--- config.mk ---
export PLATFORM = asap7
export DESIGN_NAME = ble_rx_crc24_check_flat
export DESIGN_NICKNAME = d
export VERILOG_FILES = /design/src/rtl/ble_crc_pkg.sv /design/src/rtl/ble_rx_crc24_check_if.sv /design/src/rtl/ble_rx_crc24_check.sv /design/src/flat_wrapper.sv
export SDC_FILE = /design/constraint.sdc
export NUM_CORES = 1
export LEC_CHECK = 0
export BUFFER_PORTS_ARGS = -buffer_cell BUFx2_ASAP7_75t_R
export CAP_MARGIN = 20
export CORE_AREA = 1 1 9.7 14.2
export CORNER = TC
export CTS_CLUSTER_SIZE = 30
export DETAILED_ROUTE_END_ITERATION = 10
export DIE_AREA = 0 0 10.7 15.2
export PLACE_DENSITY = 0.79
export SYNTH_ARGS = -nofsm -noshare
export SYNTH_HDL_FRONTEND = slang
export SYNTH_SLANG_ARGS = --single-unit
--- constraint.sdc ---
# times in ps, capacitances in fF
create_clock -name aclk -period 330 [get_ports aclk]
set_input_delay 16.5 -clock aclk [delete_from_list [all_inputs] [get_ports aclk]]
set_output_delay 16.5 -clock aclk [all_outputs]
set_load 0.5 [all_outputs]
--- src/rtl/ble_crc_pkg.sv ---
// Shared types, constants and the CRC24 LFSR step for the BLE receive CRC checker.
// Polynomial x^24+x^10+x^9+x^6+x^4+x^3+x+1, Galois form, MSB is the feedback tap.
package ble_crc_pkg;

  localparam int CRC24_W  = 24;
  localparam logic [CRC24_W-1:0] CRC24_POLY = 24'h00065B;
  localparam int HDR_BITS = 16;
  localparam int CNT_W    = 11;

  typedef enum logic [2:0] {
    IDLE,
    HDR,
    PAYLOAD,
    CRC,
    DONE
  } rx_state_t;

  // One serial step: shift left, feed back into bit 0 and the tap positions.
  function automatic logic [CRC24_W-1:0] crc24_step(input logic [CRC24_W-1:0] lfsr,
                                                    input logic din);
    logic fb;
    fb = din ^ lfsr[CRC24_W-1];
    return {lfsr[CRC24_W-2:0], 1'b0} ^ ({CRC24_W{fb}} & CRC24_POLY);
  endfunction

endpackage

--- src/rtl/ble_rx_crc24_check_if.sv ---
// Serial bit-stream bundle around the CRC checker: de-whitened bits in,
// header/payload bits out with a last marker.
interface ble_rx_crc24_check_if;
  logic in_tdata;
  logic in_tvalid;
  logic out_tdata;
  logic out_tvalid;
  logic out_tlast;

  modport master (output in_tdata, output in_tvalid,
                  input  out_tdata, input out_tvalid, input out_tlast);
  modport slave  (input  in_tdata, input in_tvalid,
                  output out_tdata, output out_tvalid, output out_tlast);
endinterface

--- src/rtl/ble_rx_crc24_check.sv ---
// BLE receive CRC24 checker: parses the PDU header, forwards header/payload bits
// one cycle late and checks the trailing CRC. Optional error counter: BLE_RX_CRC_ERR_CNT_EN.
module ble_rx_crc24_check
  import ble_crc_pkg::*;
#(
  parameter int unsigned MAX_LEN = 255
) (
  input  logic                     aclk,
  input  logic                     aresetn,
  input  logic                     start,
  input  logic [CRC24_W-1:0]       init_preset,
  ble_rx_crc24_check_if.slave      bus,
  output logic                     busy,
  output logic                     done,
  output logic                     crc_ok,
  output logic                     len_err,
  output logic [7:0]               pdu_len,
  output logic [CRC24_W-1:0]       rx_crc
`ifdef BLE_RX_CRC_ERR_CNT_EN
  ,
  output logic [15:0]              err_count
`endif
);

  rx_state_t          state_q, state_d;
  logic [CNT_W-1:0]   bit_cnt_q, bit_cnt_d;
  logic [CRC24_W-1:0] lfsr_q, lfsr_d;
  logic [CRC24_W-1:0] rx_crc_q, rx_crc_d;
  logic [7:0]         pdu_len_q, pdu_len_d;
  logic               crc_ok_q, crc_ok_d;
  logic               len_err_q, len_err_d;
  logic               done_q, done_d;
  logic               busy_q, busy_d;
  logic               out_tdata_q, out_tdata_d;
  logic               out_tvalid_q, out_tvalid_d;
  logic               out_tlast_q, out_tlast_d;

  logic [7:0]         len_next;
  logic [CRC24_W-1:0] rx_crc_next;
  logic               hdr_last, payload_last, crc_last;

  assign len_next     = {bus.in_tdata, pdu_len_q[7:1]};
  assign rx_crc_next  = {rx_crc_q[CRC24_W-2:0], bus.in_tdata};
  assign hdr_last     = (bit_cnt_q == CNT_W'(HDR_BITS - 1));
  assign payload_last = (bit_cnt_q == ({pdu_len_q, 3'b000} - CNT_W'(1)));
  assign crc_last     = (bit_cnt_q == CNT_W'(CRC24_W - 1));

  // NOTE: every signal assigned here gets a default first, otherwise paths that
  // skip an assignment would infer latches.
  always_comb begin
    state_d      = state_q;
    bit_cnt_d    = bit_cnt_q;
    lfsr_d       = lfsr_q;
    rx_crc_d     = rx_crc_q;
    pdu_len_d    = pdu_len_q;
    crc_ok_d     = crc_ok_q;
    len_err_d    = len_err_q;
    out_tdata_d  = 1'b0;
    out_tvalid_d = 1'b0;
    out_tlast_d  = 1'b0;

    if (start) begin
      // A bit arriving together with start belongs to no frame and is dropped.
      state_d   = HDR;
      bit_cnt_d = '0;
      lfsr_d    = init_preset;
      rx_crc_d  = '0;
      pdu_len_d = '0;
      crc_ok_d  = 1'b0;
      len_err_d = 1'b0;
    end else begin
      case (state_q)
        HDR: if (bus.in_tvalid) begin
          lfsr_d       = crc24_step(lfsr_q, bus.in_tdata);
          out_tdata_d  = bus.in_tdata;
          out_tvalid_d = 1'b1;
          bit_cnt_d    = bit_cnt_q + CNT_W'(1);
          if (bit_cnt_q >= CNT_W'(HDR_BITS / 2)) pdu_len_d = len_next;
          if (hdr_last) begin
            bit_cnt_d = '0;
            if (len_next == 8'd0) begin
              state_d     = CRC;
              out_tlast_d = 1'b1;
            end else if (32'(len_next) > MAX_LEN) begin
              state_d   = DONE;
              len_err_d = 1'b1;
              crc_ok_d  = 1'b0;
            end else begin
              state_d = PAYLOAD;
            end
          end
        end
        PAYLOAD: if (bus.in_tvalid) begin
          lfsr_d       = crc24_step(lfsr_q, bus.in_tdata);
          out_tdata_d  = bus.in_tdata;
          out_tvalid_d = 1'b1;
          bit_cnt_d    = bit_cnt_q + CNT_W'(1);
          if (payload_last) begin
            bit_cnt_d   = '0;
            state_d     = CRC;
            out_tlast_d = 1'b1;
          end
        end
        CRC: if (bus.in_tvalid) begin
          rx_crc_d  = rx_crc_next;
          bit_cnt_d = bit_cnt_q + CNT_W'(1);
          if (crc_last) begin
            crc_ok_d = (rx_crc_next == lfsr_q);
            state_d  = DONE;
          end
        end
        DONE:    state_d = IDLE;
        default: state_d = IDLE;
      endcase
    end

    // DONE always falls back to IDLE, so entering it is exactly the done pulse.
    done_d = (state_d == DONE);
    busy_d = (state_d != IDLE);
  end

  // NOTE: sequential state uses non-blocking assignments so every flop samples
  // the pre-edge values regardless of statement order.
  always_ff @(posedge aclk) begin
    if (!aresetn) begin
      state_q      <= IDLE;
      bit_cnt_q    <= '0;
      lfsr_q       <= '0;
      rx_crc_q     <= '0;
      pdu_len_q    <= '0;
      crc_ok_q     <= 1'b0;
      len_err_q    <= 1'b0;
      done_q       <= 1'b0;
      busy_q       <= 1'b0;
      out_tdata_q  <= 1'b0;
      out_tvalid_q <= 1'b0;
      out_tlast_q  <= 1'b0;
    end else begin
      state_q      <= state_d;
      bit_cnt_q    <= bit_cnt_d;
      lfsr_q       <= lfsr_d;
      rx_crc_q     <= rx_crc_d;
      pdu_len_q    <= pdu_len_d;
      crc_ok_q     <= crc_ok_d;
      len_err_q    <= len_err_d;
      done_q       <= done_d;
      busy_q       <= busy_d;
      out_tdata_q  <= out_tdata_d;
      out_tvalid_q <= out_tvalid_d;
      out_tlast_q  <= out_tlast_d;
    end
  end

  assign busy           = busy_q;
  assign done           = done_q;
  assign crc_ok         = crc_ok_q;
  assign len_err        = len_err_q;
  assign pdu_len        = pdu_len_q;
  assign rx_crc         = rx_crc_q;
  assign bus.out_tdata  = out_tdata_q;
  assign bus.out_tvalid = out_tvalid_q;
  assign bus.out_tlast  = out_tlast_q;

`ifdef BLE_RX_CRC_ERR_CNT_EN
  logic [15:0] err_count_q, err_count_d;

  // Length aborts count as failures too; the counter sticks at all-ones.
  always_comb begin
    err_count_d = err_count_q;
    if (done_d && !crc_ok_d && (err_count_q != 16'hFFFF))
      err_count_d = err_count_q + 16'd1;
  end

  always_ff @(posedge aclk) begin
    if (!aresetn) err_count_q <= '0;
    else          err_count_q <= err_count_d;
  end

  assign err_count = err_count_q;
`endif

endmodule
--- src/flat_wrapper.sv ---
// flat-port wrapper written by rule: the top's interface ports become plain ports
module ble_rx_crc24_check_flat import ble_crc_pkg::*;
#(
  parameter int unsigned MAX_LEN = 255
)
  (aclk, aresetn, start, init_preset, busy, done, crc_ok, len_err, pdu_len, rx_crc, bus_in_tdata, bus_in_tvalid, bus_out_tdata, bus_out_tvalid, bus_out_tlast);
  ble_rx_crc24_check_if bus_i ();
  input  logic aclk;
  input  logic aresetn;
  input  logic start;
  input  logic [CRC24_W-1:0] init_preset;
  output logic busy;
  output logic done;
  output logic crc_ok;
  output logic len_err;
  output logic [7:0] pdu_len;
  output logic [CRC24_W-1:0] rx_crc;
  input wire logic [$bits(bus_i.in_tdata)-1:0] bus_in_tdata;
  input wire logic [$bits(bus_i.in_tvalid)-1:0] bus_in_tvalid;
  output wire logic [$bits(bus_i.out_tdata)-1:0] bus_out_tdata;
  output wire logic [$bits(bus_i.out_tvalid)-1:0] bus_out_tvalid;
  output wire logic [$bits(bus_i.out_tlast)-1:0] bus_out_tlast;
  assign bus_i.in_tdata = bus_in_tdata;
  assign bus_i.in_tvalid = bus_in_tvalid;
  assign bus_out_tdata = bus_i.out_tdata;
  assign bus_out_tvalid = bus_i.out_tvalid;
  assign bus_out_tlast = bus_i.out_tlast;
  ble_rx_crc24_check #(.MAX_LEN(MAX_LEN)) u_core (.aclk(aclk), .aresetn(aresetn), .start(start), .init_preset(init_preset), .bus(bus_i), .busy(busy), .done(done), .crc_ok(crc_ok), .len_err(len_err), .pdu_len(pdu_len), .rx_crc(rx_crc));
endmodule
==> impl_results.md, run 1 <==
* Synthesized net count at 496
* Cell taking the most area after synthesis: DFFHQNx1
* FP Rows at 48
* Detailed Route WL at 1310 um
* Final setup fails at 0
* Rel. slew slack at 0.596
* CTS root buf: BUFx4
* H-tree depth at 3
* Clock sink count at 75
* Fmax at 3350 MHz
* Synth Instances at 467
* Clock period minus final worst setup slack at 299 ps
* Peak VDD IR at 0.00220 V
* Ant. Diodes at 0
* Detailed placer's ending HPWL at 953 um
* Crit path launch type: register
* Nets@finish at 572
* Synth area leaders: DFFHQNx1 (35%), OA211x2 (11%), XNOR2x2 (7.7%)
* Max Slew Vio Count at 0
* Initial Utilization at 0.560
* Post-Route Utilization at 0.650
* Final period utilization at 0.906
* Die Width at 10.7 um
* CTS Buffer Depth at 2
* Cts bufs inserted at 9
* Post-Syn Area at 62.7 sq um
* Slew @ Worst Pin at 129 ps
* DR iter-0 viols at 137
* Synth cell types at 36
* Drt wl/cell at 2.03 um
* DP Cell Count at 605
* Sequential cell area fraction in the yosys report at 0.349
* RD Place Congestion at 0.562
* Cell Pwr Density at 7950 nW/um^2
* Vias at 4,554
* Clock transition at path regs at 24 ps
* Synth-to-layout area growth at 16.0%
* Outcome: completed
* Max Cap Viol at 0
* Die Height at 15.2 um
* Worst endpoint data arrival time at 359 ps
* Worst Path Required at 390 ps
* PostCTS Resize Cnt at 0
* Vias per inst at 7.07
* Commonest non-fill, non-tap cell in the layout: BUFx2
* Fillcell total at 583
* First-pass GRT wire length at 2080 um
* Pleak at 70.8 nW
* Yosys warning total at 1
* Register area at 21.9 sq um
* I/O pin total at 68
* Share of the synthesized area in the top cell type at 0.349
* Port buffer count at 66
* Share of cells above drive strength 1 at 0.531
* Worst-skew pair later-pin latency at 64 ps
* Post-DRT Antenna Nets at 0
* Pin count of the biggest net entering global routing at 56
* Final Hold Fails at 0
* Worst Skew at 3.80 ps
* TritonCTS clock tree: done
* Worst Hold Margin at 6.04 ps
* Unrepaired setup endpoints after global routing: false
* Vias in the first global route at 4,444
* CP endpoint kind: register
* CP Max Fanout at 9
* Mean Syn Cell Area at 0.134 sq um
* Full die area at 163 sq um
* Grt ovf at 0
* Final cell count without fillers at 644
* All-layer global routing usage at 0.101
* Number of synthesized register bits at 75
* Setup CP Type: register to register
* Core Area at 112 sq um
* Total power at 0.579 mW
* Most frequent cells in the layout: BUFx2 (90), DFFHQNx1 (75), OA211x2 (57)
* DR pass1 iterations at 4
* Worst Hold Class: input port to register
* Area of the multi-input gates at 35.8 sq um
* Remaining DRCs at 0
* Setup TNS at 0 ps
-- power breakdown --
| group | internal [mW] | leakage, nW | switching, mW |
|---|---|---|---|
| logic | 0.0428 | 51.2 | 0.0305 |
| registers | 0.275 | 16.6 | 0.00808 |
| clock network | 0.126 | 2.99 | 0.0959 |
| total | 0.444 | 70.8 | 0.135 |
-- flip-flops by register name, summed over array words and instances (netlist names), 2 cells and up --
signal and cells:
u_core.lfsr_q 24, u_core.state_q 2, u_core.bit_cnt_q 11, u_core.pdu_len 8, u_core.rx_crc 24
-- cell families (layout without fill, tap and decap cells) --
group	count (synthesis)	after routing	share of synthesized area
XOR/XNOR	46	46	0.118
flip-flops	75	75	0.349
AND/OR/NAND/NOR	112	112	0.174
AO/OA/AOI/OAI	148	148	0.279
other	1	1	0.000698
buffers and inverters	85	166	0.0795
-- critical path: stages, from the launching register on --
cell      delay [ps]
DFFHQNx1          83
AND5x1            59
AND3x1            37
OAI21x1           12
OR4x1             69
AND4x2            31
-- metal layers --
layer,part of all wire,track usage,routed length (um),vias to the layer above
M1,-,-,-,1801
M2,0.32,0.182,416,2467
M3,0.57,0.235,743,222
M4,0.063,0.0286,83,64
M5,0.050,0.0370,65,0
M6,0,0,0,0
M7,0,0,0,-
-- Yosys cell counts --
cell	instances
OAI21x1	7
XOR2x2	16
OA31x2	2
INVx1	47
AO22x1	2
AO211x2	1
NOR3x1	3
OR4x2	1
AND3x2	1
AND2x2	27
OR5x1	2
AND4x2	5
OA211x2	57
AOI211x1	17
OR2x2	6
OR4x1	3
NAND2x1	17
AND4x1	10
OA21x2	25
XNOR2x2	30
BUFx3	3
AO21x1	26
OR3x1	7
AO32x1	3
AND5x1	7
OR5x2	1
NAND3x1	3
TIELOx1	1
DFFHQNx1	75
NOR2x1	4
AND3x1	15
AO221x1	1
BUFx2	33
BUFx4f	1
BUFx6f	1
AOI21x1	7
-- worst paths after layout --
check | slack (ps) | end | start | cells past startpoint
worst min-delay path | 6 | u_core.lfsr_q[3] | init_preset[3] | 3
worst min register to register | 78 | u_core.crc_ok | u_core.crc_ok | 2
worst max register to register | 31 | u_core.bit_cnt_q[4] | u_core.pdu_len[1] | 5
worst max-delay path | 31 | u_core.bit_cnt_q[4] | u_core.pdu_len[1] | 5
-- metrics by stage --
| step | instance area, sq um | setup slack (ps) |
|---|---|---|
| detailed placement | 68.8 | 35.5 |
| floorplan | 62.7 | 28.2 |
| finish | 72.8 | 31.1 |
| global placement | 68.8 | 40.9 |
| CTS | 72.8 | 36.2 |
| global route | 72.8 | 26.1 |
-- what timing repair did --
item / in CTS / in global routing
hold endpoints to repair: 24 / 0
setup buffers: 0 / 0
hold buffers: 23 / 0
-- cell type report --
type,count,share of cell area
Tie cell,1,0.000601
Tap cell,96,0.0385
Sequential cell,75,0.301
Inverter,47,0.0283
Clock buffer,15,0.0297
Clock inverter,1,0.00100
Multi-Input combinational cell,306,0.492
Timing Repair Buffer,103,0.109
Power figures use the tool's default switching activity.
==> run 2: changes to the inputs <==
--- a/config.mk
+++ b/config.mk
@@ -7,12 +7,12 @@
 export LEC_CHECK = 0
 export BUFFER_PORTS_ARGS = -buffer_cell BUFx2_ASAP7_75t_R
 export CAP_MARGIN = 20
-export CORE_AREA = 1 1 9.7 14.2
+export CORE_AREA = 1 1 10 14.7
 export CORNER = TC
 export CTS_CLUSTER_SIZE = 30
 export DETAILED_ROUTE_END_ITERATION = 10
-export DIE_AREA = 0 0 10.7 15.2
-export PLACE_DENSITY = 0.79
+export DIE_AREA = 0 0 11 15.7
+export PLACE_DENSITY = 0.78
 export SYNTH_ARGS = -nofsm -noshare
 export SYNTH_HDL_FRONTEND = slang
 export SYNTH_SLANG_ARGS = --single-unit
==> constraint.sdc (replaced) <==
# times in ps, capacitances in fF
create_clock -name aclk -period 240 [get_ports aclk]
set_input_delay 12 -clock aclk [delete_from_list [all_inputs] [get_ports aclk]]
set_output_delay 12 -clock aclk [all_outputs]
set_load 0.5 [all_outputs]
==> impl_results.md, run 2 (synthesis gave the netlist of run 1 again) <==
* Outcome: complete, but fails checks
* Failing checks: setup timing
* DR iter-0 viols at 93
* Share of cells above drive strength 1 at 0.621
* First-pass GRT wire length at 2220 um
* Post-DRT Antenna Nets at 0
* Drt wl/cell at 1.95 um
* Die Width at 11 um
* Reg-to-Reg End: u_core.bit_cnt_q[9]
* Port buffer count at 66
* TritonCTS clock tree: done
* Worst Hold Class: input port to register
* Peak VDD IR at 0.00272 V
* I/O pin total at 68
* CP endpoint: u_core.bit_cnt_q[9]
* CP endpoint kind: register
* Remaining DRCs at 0
* Vias in the first global route at 4,770
* CTS Buffer Depth at 2
* Nets@finish at 648
* Pleak at 87.0 nW
* Total power at 0.765 mW
* Full die area at 173 sq um
* Sw Share at 0.242
* Slew @ Worst Pin at 83.7 ps
* Internal power at 0.580 mW
* Final WS setup at -40.6 ps
* RD Place Congestion at 0.551
* Reg power frac at 0.504
* FP Rows at 50
* Detailed placer's ending HPWL at 1040 um
* Detailed Route WL at 1410 um
* Grt ovf at 0
* Rel. slew slack at 0.739
* Die Height at 15.7 um
* All-layer global routing usage at 0.0998
* Max Slew Vio Count at 0
* Core Area at 121 sq um
* Crit Reg-Reg Startpoint: u_core.bit_cnt_q[2]
* Clock period minus final worst setup slack at 281 ps
* H-tree depth at 3
* Final period utilization at 1.17
* Vias at 4,869
* CP Max Fanout at 4
* Worst R2R Setup Slack at -41 ps
* Initial Utilization at 0.518
* Worst Hold Margin at 2.24 ps
* CTS root buf: BUFx4
* Synth-to-layout area growth at 29.8%
* Clock sink count at 75
* Setup TNS at -415 ps
* Commonest non-fill, non-tap cell in the layout: BUFx2
* Ant. Diodes at 0
* Worst Setup SP: u_core.bit_cnt_q[2]
* Worst Skew at 4.05 ps
* DR pass1 iterations at 4
* Clk pwr share at 0.334
* Fmax at 3560 MHz
* Net Switching at 0.185 mW
* Unrepaired setup endpoints after global routing: true
* Post-DP Area at 74.8 sq um
* Worst-skew pair later-pin latency at 65 ps
* Final Hold Fails at 0
* Max Cap Viol at 0
* Reg2Reg Depth at 6
* Fillcell total at 599
* Design Area, Final at 81.4 sq um
* Vias per inst at 6.73
* Setup CP Type: register to register
* Pin count of the biggest net entering global routing at 56
* Worst Path Required at 295 ps
* Final setup fails at 27
* Cts bufs inserted at 9
* Clock transition at path regs at 23 ps
* Worst endpoint data arrival time at 336 ps
* Comb pwr share at 0.162
* Crit path launch type: register
* Most frequent cells in the layout: BUFx2 (97), DFFHQNx1 (73), BUFx3 (66)
* Cell Pwr Density at 9400 nW/um^2
## run 2: changes by cell type in the layout (fill, tap and decap cells not counted), sizes merged
cell,delta
OR4,+1
BUF,+75
INV,-1
## run 2: power groups by stage
stage	registers (mW)	clock network, mW	logic, mW
after floorplan	0.402	0	0.0814
after global placement	0.401	0	0.110
after detailed placement	0.401	0	0.111
after CTS	0.385	0.256	0.120
after global routing	0.386	0.268	0.129
final	0.385	0.256	0.124
## run 2: metrics by stage
stage / cells / setup WS, ps / utilization
5_1_grt: 723 / -47.3 / 0.672
2_1_floorplan: 467 / -59.0 / -
4_1_cts: 713 / -40.5 / 0.661
3_5_place_dp: 666 / -45.4 / 0.618
3_3_place_gp: 666 / -41.9 / 0.618
6_report: 723 / -40.6 / 0.672
## run 2: worst min-delay path by stage
stage                               start              endpoint  cells after the start
after floorplan              bus_in_tdata  u_core.bus.out_tdata                      1
after global placement       bus_in_tdata  u_core.bus.out_tdata                      2
after detailed placement     bus_in_tdata  u_core.bus.out_tdata                      2
after CTS                  init_preset[3]      u_core.lfsr_q[3]                      3
after global routing      init_preset[22]     u_core.lfsr_q[22]                      4
final                      init_preset[4]      u_core.lfsr_q[4]                      4
## run 2: what timing repair did
action | 4_1_cts | 5_1_grt
setup buffers | 7 | 4
hold endpoints to repair | 24 | 5
pin swaps | 16 | 27
gates resized for setup | 17 | 14
endpoints found under the setup margin | 44 | 68
hold buffers | 24 | 5
gates cloned | 2 | 3
## run 2: cell type report
type / instances / area, sq um / area share
Sequential cell: 75 / 21.9 / 0.269
Tap cell: 100 / 2.92 / 0.0358
Inverter: 47 / 2.08 / 0.0256
Clock buffer: 15 / 1.75 / 0.0215
Multi-Input combinational cell: 307 / 37.5 / 0.460
Timing Repair Buffer: 178 / 15.2 / 0.187
Tie cell: 1 / 0.0437 / 0.000538
## run 2: worst max-delay path, stage by stage (launching register included)
cell and delay (ps):
DFFHQNx1 56, OR4x1 45, OR4x2 52, BUFx3 24, OR5x1 44, NAND2x1 15, AND4x2 35
## run 2: routing by layer
metal	part of all wire	wire length, um	GRT usage	vias to the layer above
M1	-	-	-	1954
M2	0.34	476	0.193	2659
M3	0.57	805	0.230	201
M4	0.056	79	0.0227	55
M5	0.035	49	0.0333	0
M6	0	0	0	0
M7	0	0	0	-
